[config.mk]
export PLATFORM = ihp-sg13g2
export DESIGN_NAME = fa
export DESIGN_NICKNAME = d
export VERILOG_FILES = /design/src/rtl/fa.sv
export SDC_FILE = /design/constraint.sdc
export NUM_CORES = 1
export LEC_CHECK = 0
export BUFFER_PORTS_ARGS = -buffer_cell sg13g2_buf_2
export CORE_AREA = 22 22 85 88
export CTS_CLUSTER_DIAMETER = 80
export DETAILED_ROUTE_END_ITERATION = 10
export DIE_AREA = 0 0 107 110
export PLACE_DENSITY = 0.66
export SYNTH_ARGS = -nofsm -noshare
export SYNTH_HDL_FRONTEND = slang
export SYNTH_SLANG_ARGS = --single-unit
[constraint.sdc]
create_clock -name clk -period 1.17 [get_ports clk]
set_clock_uncertainty 0.1 [all_clocks]
set_input_delay 0.1755 -clock clk [delete_from_list [all_inputs] [get_ports clk]]
set_output_delay 0.1755 -clock clk [all_outputs]
set_load 0.01 [all_outputs]
[src/rtl/fa.sv]
// rtl/fa.sv - full adder with registered outputs and capture/carry counters
module fa #(
   parameter int CNT_W = 8
) (
   input  logic             clk,
   input  logic             rst,
   input  logic             a,
   input  logic             b,
   input  logic             c,
   input  logic             en,
   output logic             s,
   output logic             co,
   output logic             s_q,
   output logic             co_q,
   output logic [CNT_W-1:0] op_cnt,
   output logic [CNT_W-1:0] carry_cnt
);

   // Combinational path is independent of clk and rst.
   assign s  = a ^ b ^ c;
   assign co = (a & b) | (a & c) | (b & c);

   always_ff @(posedge clk) begin
      if (rst) begin
         s_q       <= 1'b0;
         co_q      <= 1'b0;
         op_cnt    <= '0;
         carry_cnt <= '0;
      end else if (en) begin
         s_q    <= s;
         co_q   <= co;
         op_cnt <= op_cnt + CNT_W'(1);
         if (co) begin
            carry_cnt <= carry_cnt + CNT_W'(1);
         end
      end
   end

endmodule

Word-level counts from Yosys, hierarchy flattened:

Index checks and enable logic that the tools add are counted.

* word-level logic and storage cells: 14
* input bits: 6
* output and inout port bits: 20
* bits in read-only memories: 0
* latch bits: 0
* memory bits (writable): 0
* memories kept: 0
* bits in registers: 18

* equal/unequal tests: 0
* $mul: 0
* add/sub/neg operators: 2
* bitwise gates (word level): 7
* magnitude comparators: 0
* reduce and logical (&&, ||, !) cells: 1
* shift operators: 0
* div/mod/pow operators: 0
* multiplexer cells: 0

Operators by type and width (count)
* $add A8 B1 Y8 const B: 2
* $and A1 B1 Y1: 3
* $or A1 B1 Y1: 2
* $reduce_and A2 Y1: 1
* $xor A1 B1 Y1: 2

Longest topological paths before layout:

Gate-level depths: netlist (run 1).

* depth after elaboration: 4
* depth in mapped cells: 5
* gate-level depth less buffers: 4

Worst setup path after synthesis (run 1):

No wires, ideal clock.

* kind: reg2reg
* start point: reg carry_cnt[0]
* end point: reg carry_cnt[6]
* period minus slack after synthesis: 973 ps
* arrival time: 747 ps
* path buffers: 1
* library setup time: 126 ps
* required time: 944 ps
* setup slack: 197 ps
* stages on the path, launching flop included: 6
* path through: dfrbpq_1 and2_1 nand4_1 buf_4 or3_1 a21oi_1

* cells in the longest elaborated chain, start to end: 1

Ends and longest elaborated chain
* start: declaration: RTL line 16 `output logic [CNT_W-1:0] carry_cnt`
* start signal: assignment: RTL line 34 `carry_cnt <= carry_cnt + CNT_W'(1);`
* $add A8 B1 Y8: RTL line 34

Every way passes these cells.
A chain may end at the register's enable or synchronous reset.

Worst setup path after layout (run 1):

Ends and elaborated chain as after synthesis.

==> results_dict.tcl, run 1 <==
set metrics [dict create \
    cts_sinks 18 \
    r2r-end "carry_cnt[6]" \
    yosysSeqAreaShare 0.5370 \
    syn2layout_area_growth_pct 22.54 \
    dp_hpwl_mm 2.256 \
    ys_top_cells_by_area "dfrbpq_1 (54%), xor2_1 (7.1%), nor2_1 (5.7%), xnor2_1 (4.4%), a21oi_1 (3.3%)" \
    clkSlewWorstSetupHoldPaths_ns 0.06 \
    drive_above_1_share 0.2357 \
    io_buffers 25 \
    fp.dieH_microns 110 \
    cp_cell_sequence "and2_1 -> nand4_1 -> buf_2 -> buf_1 -> o21ai_1 -> a21oi_1" \
    routed_wl_mm 2.924 \
    ys_types 22 \
    setup_viol 0 \
    start_kind "register" \
    nets 146 \
    gp_congestion 0.4893 \
    yosysTopAreaCell "dfrbpq_1" \
    drc_errors 0 \
    outcome "completed" \
    max_freq_mhz 951.5 \
    peakVddDrop_mv 1.985 \
    antenna_found_initial 0 \
    slew_viol_final 0 \
    reg2regPathDepth 6 \
    drtIter0Drc 44 \
    fillers 252 \
    drv_cap 0 \
    die_w_microns 107 \
    regToRegStartpoint "carry_cnt[0]" \
    slew_headroom 0.9353 \
    final_util 0.4980 \
    rsz0062_at_grt "false" \
    grt.overflow.total 0 \
    via_count 713 \
    p_leak_nw 132.9 \
    drv_fanout 0 \
    n_antenna_cell 0 \
    post-route-period-util 0.8982 \
    grt_max_degree 9 \
    grt_usage 0.03774 \
    grt_pass1_wl_mm 4.615 \
    viasPerCell 5.093 \
    cts_setup_buffers 0 \
    critPathMaxFanout 8 \
    syn_area_sq_um 1642 \
    synth_area_per_cell_sq_um 18.24 \
    htreeDepth 2 \
    cts_root_buffer "buf_2" \
    fin_total_pwr_mw 1.166 \
    synthCells 90 \
    whs_path_depth 2 \
    die_area_sq_um 11770 \
    cts_hold_buf 0 \
    wl_per_cell_microns 20.89 \
    arrival_ns 1.03 \
    worstSetupEndpointType "register" \
    layout.cells.most_common_list "buf_2 (31), dfrbpq_1 (18), tiehi (18)" \
    worstHoldEndpoint "carry_cnt[6]" \
    fin_tns_setup_ns 0 \
    ys_seq_elements 18 \
    cp_num_cells 6 \
    hp-class "input pin to register" \
    cts_buffer_depth 2 \
    antenna_left 0 \
    p_per_area_nw_per_um2 579.2 \
    num_rows 17 \
    path_class "register to register" \
    worst-slew-pin-transition_ns 0.1624 \
    yosys_warnings 1 \
    first_global_vias 713 \
    finalHoldViolCount 0 \
    whs_ns 0.02692 \
    n_tap_cell 0 \
    cp.buffers_inverters 2 \
    cp_slowest_cell "dfrbpq_1" \
    hold_start "rst" \
    boundaryPins 26 \
    start_util 0.4064 \
    clock_latency_ns 0.19 \
    min_period_ns 1.051 \
    post-synth-top-area-fraction 0.5370 \
    rrSetupSlack_ns 0.12 \
    final_common_cell "buf_2" \
    cts_tree "done" \
    core_sq_um 4041 \
    slowest_delay_ns 0.24 \
    cpLargestDelayFamily "flip-flops" \
    drt_first_pass_iters 4 \
    cts_inserted_buffers 5 \
    critPathRequiredTime_ns 1.15 \
]
-- synth_stat cells --
cell       n
buf_16     1
or2_1      2
nor2b_1    1
xnor2_1    5
nand3_1    5
tiehi      1
or3_1      4
inv_1      2
a21oi_1    6
buf_1      2
and4_2     1
and2_1     3
dfrbpq_1  18
nor2_1    13
nand4_1    4
or4_1      1
xor2_1     8
nand2b_1   1
nand2_1    5
o21ai_1    5
buf_4      1
a21o_2     1
-- flip-flops by register name (all words and copies together), names as in the netlist --
signal	flops
co_q	1
s_q	1
op_cnt	8
carry_cnt	8
-- worst register-to-register path, stage by stage, from the launching register on --
cell      delay [ns]
dfrbpq_1        0.24
and2_1          0.11
nand4_1         0.11
buf_2           0.13
buf_1           0.09
o21ai_1         0.09
a21oi_1         0.07
-- logic make-up (layout without fill, tap and decap cells) --
group | count (synthesis) | in the layout | synth area share
xor+xnor | 13 | 13 | 0.1149
flops | 18 | 18 | 0.5370
compound gates | 12 | 12 | 0.06961
buf+inv | 6 | 39 | 0.05193
simple gates | 40 | 40 | 0.2221
other cells | 1 | 18 | 0.004420
-- routing by layer --
metal / routed length (microns) / vias to the layer above / track usage
Metal1: - / 396 / -
Metal3: 1261 / 7 / 0.05350
Metal2: 1597 / 310 / 0.1029
Metal4: 65 / 0 / 0
Metal5: 0 / - / 0
-- how the worst max path moves through the flow --
| stage | start | endpoint |
|---|---|---|
| 2_1_floorplan | carry_cnt[0] | carry_cnt[6] |
| 3_3_place_gp | b | carry_cnt[6] |
| 3_5_place_dp | b | carry_cnt[6] |
| 4_1_cts | carry_cnt[0] | carry_cnt[6] |
| 5_1_grt | carry_cnt[0] | carry_cnt[4] |
| 6_report | carry_cnt[0] | carry_cnt[6] |
-- per-stage QoR --
| stage | cells | setup slack (ns) | instance area, sq um |
|---|---|---|---|
| 2_1_floorplan | 107 | 0.1968 | 1765 |
| 3_3_place_gp | 133 | 0.08448 | 1954 |
| 3_5_place_dp | 133 | 0.04622 | 1954 |
| 4_1_cts | 140 | 0.07820 | 2010 |
| 5_1_grt | 140 | 0.02573 | 2012 |
| 6_report | 140 | 0.1191 | 2012 |
-- timing repair --
item / in CTS / in global routing
endpoints found under the hold margin: 0 / 0
resized for setup: 0 / 1
endpoints found under the setup margin: 0 / 2
-- layout make-up --
type,count,area (sq um),share of cell area
clock buffers,5,45.36,0.02254
tie cells,18,130.6,0.06492
multi-input cells,65,667.7,0.3318
inverters,2,10.89,0.005410
flip-flops and latches,18,881.8,0.4382
repair buffers,30,264.9,0.1316
clock inverters,2,10.89,0.005410
-- power breakdown --
part	internal (mW)	switching, mW
combinational	0.0341	0.0420
sequential	0.847	0.00941
clock	0.0903	0.143
Note: power is estimated with default switching activity, not from simulation.
==> inputs of run 2 (changes only) <==
--- a/config.mk
+++ b/config.mk
@@ -10,6 +10,7 @@
 export CTS_CLUSTER_DIAMETER = 80
 export DETAILED_ROUTE_END_ITERATION = 10
 export DIE_AREA = 0 0 107 110
+export MAX_ROUTING_LAYER = Metal4
 export PLACE_DENSITY = 0.66
 export SYNTH_ARGS = -nofsm -noshare
 export SYNTH_HDL_FRONTEND = slang
==> constraint.sdc (replaced) <==
create_clock -name clk -period 1.2 [get_ports clk]
set_clock_uncertainty 0.1 [all_clocks]
set_input_delay 0.18 -clock clk [delete_from_list [all_inputs] [get_ports clk]]
set_output_delay 0.18 -clock clk [all_outputs]
set_load 0.01 [all_outputs]
==> results_dict.tcl, run 2 (same netlist as run 1, synthesis figures left out) <==
set metrics [dict create \
    p_per_area_nw_per_um2 563.4 \
    cts_tree "done" \
    cts_hold_buf 0 \
    htreeDepth 2 \
    first_global_vias 725 \
    p_leak_nw 133.3 \
    dpl_cell_area_sq_um 1961 \
    multi_input_area_sq_um 667.7 \
    nets 147 \
    post-route-period-util 0.8947 \
    boundaryPins 26 \
    worst-slew-pin-transition_ns 0.1658 \
    drive_above_1_share 0.2270 \
    rsz0062_at_grt "false" \
    num_rows 17 \
    worstSetupEndpointType "register" \
    fin_cells 141 \
    core_sq_um 4041 \
    grt_pass1_wl_mm 4.471 \
    rrSetupSlack_ns 0.13 \
    layout.cells.most_common_list "buf_2 (30), dfrbpq_1 (18), tiehi (18)" \
    arrival_ns 1.05 \
    final_area_sq_um 2018 \
    routed_wl_mm 2.910 \
    slew_viol_final 0 \
    grt_max_degree 9 \
    clkSlewWorstSetupHoldPaths_ns 0.06 \
    slowest_delay_ns 0.23 \
    cts_buffer_depth 2 \
    start_kind "register" \
    whs_ns 0.02641 \
    clock_latency_ns 0.19 \
    final_util 0.4993 \
    final_common_cell "buf_2" \
    finalWorstSetupSlack_ns 0.1264 \
    cts_root_buffer "buf_2" \
    fin_tns_setup_ns 0 \
    clkPwrFrac 0.200 \
    internal-power_mw 0.9476 \
    max_freq_mhz 931.4 \
    cts_sinks 18 \
    area.sequential_sq_um 881.8 \
    drtIter0Drc 23 \
    cts_resized 0 \
    die_w_microns 107 \
    seqPwrFrac 0.733 \
    cp_slowest_cell "dfrbpq_1" \
    fp.dieH_microns 110 \
    peakVddDrop_mv 4.416 \
    cts_inserted_buffers 5 \
    setup_viol 0 \
    dp_hpwl_mm 2.285 \
    antenna_found_initial 0 \
    start_util 0.4064 \
    io_buffers 25 \
    gp_congestion 0.6028 \
    viasPerCell 5.128 \
    outcome "completed" \
    critPathRequiredTime_ns 1.18 \
    grt.overflow.total 0 \
    reg_top3 "carry_cnt: 8 flops, op_cnt: 8 flops" \
    path_common_cell "buf_1" \
    cts_setup_buffers 0 \
    drc_errors 0 \
    drv_cap 0 \
    wl_per_cell_microns 20.64 \
    fin_total_pwr_mw 1.137 \
    fillers 248 \
    cp_cell_sequence "and2_1 -> nand4_1 -> buf_1 -> buf_1 -> o21ai_1 -> a21oi_1" \
    min_period_ns 1.074 \
    syn2layout_area_growth_pct 22.87 \
    antenna_left 0 \
    via_count 723 \
    hp-class "input pin to register" \
    path_class "register to register" \
    switching_share 0.1662 \
    dp.cells 134 \
    finalHoldViolCount 0 \
    n_antenna_cell 0 \
    slew_headroom 0.9339 \
    p_comb_frac 0.067 \
    die_area_sq_um 11770 \
    critPathMaxFanout 8 \
    p_sw_mw 0.1889 \
    dp_slack_ns 0.07506 \
    grt_usage 0.05015 \
    n_tap_cell 0 \
    drv_fanout 0 \
    drt_first_pass_iters 4 \
]
[run 2: routing by layer]
metal | global-route usage | wire (microns)
Metal2 | 0.09355 | 1598
Metal3 | 0.05541 | 1279
Metal4 | 0 | 31
Metal5 | - | 0
[run 2: final timing paths]
| kind | startpoint | end | depth (start not counted) |
|---|---|---|---|
| max | carry_cnt[1] | carry_cnt[6] | 6 |
| min reg2reg | co_q | co_q | 2 |
| min | rst | carry_cnt[6] | 2 |
| max reg2reg | carry_cnt[1] | carry_cnt[6] | 6 |
[run 2: power groups by stage]
stage	Combinational, mW	Sequential, mW	Clock (mW)
2_1_floorplan	0.0454	0.851	0
3_3_place_gp	0.0765	0.847	0
3_5_place_dp	0.0771	0.847	0
4_1_cts	0.0778	0.832	0.237
5_1_grt	0.0866	0.832	0.257
6_report	0.0766	0.833	0.227
[run 2: layout make-up]
cell class | count | area share
flip-flops and latches | 18 | 0.4371
multi-input cells | 65 | 0.3309
repair buffers | 31 | 0.1340
tie cells | 18 | 0.06475
clock buffers | 5 | 0.02248
clock inverters | 2 | 0.005396
inverters | 2 | 0.005396
[run 2: worst max-delay path: cells and delay by family, from the launching register on]
family          cells  cell delay (ns)
flops               1             0.23
buf+inv             2             0.25
compound gates      2             0.17
simple gates        2             0.20
==> inputs of run 3 (changes only) <==
--- a/config.mk
+++ b/config.mk
@@ -10,8 +10,10 @@
 export CTS_CLUSTER_DIAMETER = 80
 export DETAILED_ROUTE_END_ITERATION = 10
 export DIE_AREA = 0 0 107 110
+export GPL_ROUTABILITY_DRIVEN = 0
 export MAX_ROUTING_LAYER = Metal4
-export PLACE_DENSITY = 0.66
+export PLACE_DENSITY = 0.69
+export SETUP_SLACK_MARGIN = 0.1
 export SYNTH_ARGS = -nofsm -noshare
 export SYNTH_HDL_FRONTEND = slang
 export SYNTH_SLANG_ARGS = --single-unit
==> constraint.sdc (replaced) <==
create_clock -name clk -period 0.95 [get_ports clk]
set_clock_uncertainty 0.1 [all_clocks]
set_input_delay 0.1425 -clock clk [delete_from_list [all_inputs] [get_ports clk]]
set_output_delay 0.1425 -clock clk [all_outputs]
set_load 0.01 [all_outputs]
==> results_dict.tcl, run 3 (same netlist as run 1, synthesis figures left out) <==
set metrics [dict create \
    outcome "completed" \
    n_antenna_cell 0 \
    clock_latency_ns 0.20 \
    rrSetupSlack_ns 0.007 \
    drc_errors 0 \
    drt_first_pass_iters 4 \
    nets 173 \
    hp-class "input pin to register" \
    setup_viol 0 \
    cts_tree "done" \
    clkSlewWorstSetupHoldPaths_ns 0.06 \
    grt.overflow.total 0 \
    rsz0062_at_grt "true" \
    syn2layout_area_growth_pct 51.82 \
    die_w_microns 107 \
    arrival_ns 0.91 \
    slew_viol_final 0 \
    cts_buffer_depth 2 \
    final_common_cell "buf_2" \
    drive_above_1_share 0.3631 \
    fp.dieH_microns 110 \
    critPathRequiredTime_ns 0.92 \
    dpl_cell_area_sq_um 2112 \
    layout.cells.most_common_list "buf_2 (33), tiehi (18), buf_1 (17)" \
    dp_hpwl_mm 2.487 \
    drv_cap 0 \
    worstSetupEndpointType "register" \
    via_count 810 \
    wl_per_cell_microns 20.24 \
    peakVddDrop_mv 5.496 \
    finalHoldViolCount 0 \
    viasPerCell 4.821 \
    fillers 214 \
    boundaryPins 26 \
    cts_sinks 18 \
    critPathMaxFanout 5 \
    min_period_ns 0.9428 \
    cts_inserted_buffers 5 \
    htreeDepth 2 \
    n_tap_cell 0 \
    io_buffers 25 \
    fin_tns_setup_ns 0 \
    grt_usage 0.05712 \
    grt_pass1_wl_mm 5.047 \
    fin_total_pwr_mw 1.526 \
    drtIter0Drc 28 \
    reg_top3 "carry_cnt: 8 flops, op_cnt: 8 flops" \
    num_rows 17 \
    core_sq_um 4041 \
    die_area_sq_um 11770 \
    cts_root_buffer "buf_2" \
    p_leak_nw 115.1 \
    max_freq_mhz 1061 \
    path_class "register to register" \
    antenna_left 0 \
    antenna_found_initial 0 \
    start_kind "register" \
    routed_wl_mm 3.401 \
    start_util 0.4064 \
    final_area_sq_um 2493 \
    drv_fanout 0 \
    first_global_vias 828 \
    grt_max_degree 9 \
    p_per_area_nw_per_um2 612.1 \
    worst-slew-pin-transition_ns 0.1458 \
    post-route-period-util 0.9925 \
    slew_headroom 0.9418 \
]
run 3: cell count changes in the layout (fill, tap and decap cells not counted):
cell           change
buf_8              +8
buf_16             +2
dfrbpq_2          +10
a21oi_1            -3
a21oi_2            +3
buf_4              +1
buf_1             +11
dlygate4sd3_1      +2
nand2_1            -2
dfrbpq_1          -10
buf_2              +3
nand2_2            +2
run 3: layout make-up:
type                            count  area [sq um]  share of cell area
Tie cell                           18         130.6             0.05240
Inverter                            2         10.89            0.004367
Clock inverter                      2         10.89            0.004367
Clock buffer                        6         52.62             0.02111
Sequential cell                    18         899.9              0.3610
Timing Repair Buffer               57         696.7              0.2795
Multi-Input combinational cell     65         691.3              0.2773
run 3: metal layers:
layer,global-route usage,vias to the layer above,routed length [microns]
Metal5,-,-,0
Metal4,0.0008170,0,98
Metal3,0.06306,27,1337
Metal2,0.1058,332,1965
Metal1,-,451,-
run 3: final timing paths:
check / startpoint / endpoint / cells after the start
max: op_cnt[2] / op_cnt[4] / 5
min: rst / carry_cnt[2] / 2
max reg2reg: op_cnt[2] / op_cnt[4] / 5
min reg2reg: co_q / co_q / 2
run 3: report_power, final:
part | switching, mW | internal (mW) | total, mW
clock | 0.185 | 0.123 | 0.308
sequential | 0.00665 | 1.05 | 1.05
combinational | 0.0688 | 0.0956 | 0.165
total | 0.261 | 1.27 | 1.53
run 3: what timing repair did:
action,in CTS,in global routing
setup buffers,3,4
setup endpoints to repair,12,22
gates resized for setup,4,24
hold buffers,2,0
pin swaps,5,10
endpoints found under the hold margin,1,0
run 3: critical path, stage by stage (launching register included):
cell and delay [ns]:
dfrbpq_2 0.19, and4_2 0.22, buf_1 0.10, nand2_2 0.05, xor2_1 0.10, nor2_1 0.07
run 3: metrics by stage:
step / setup slack (ns) / util / hold slack, ns / cells
global route: -0.07140 / 0.6170 / 0.008088 / 168
finish: 0.007158 / 0.6170 / 0.005957 / 168
global placement: -0.03819 / 0.5227 / 0.1943 / 151
detailed placement: -0.05771 / 0.5227 / 0.2117 / 151
floorplan: 0.05074 / - / 0.2072 / 107
CTS: 0.004490 / 0.5555 / 0.0004126 / 164
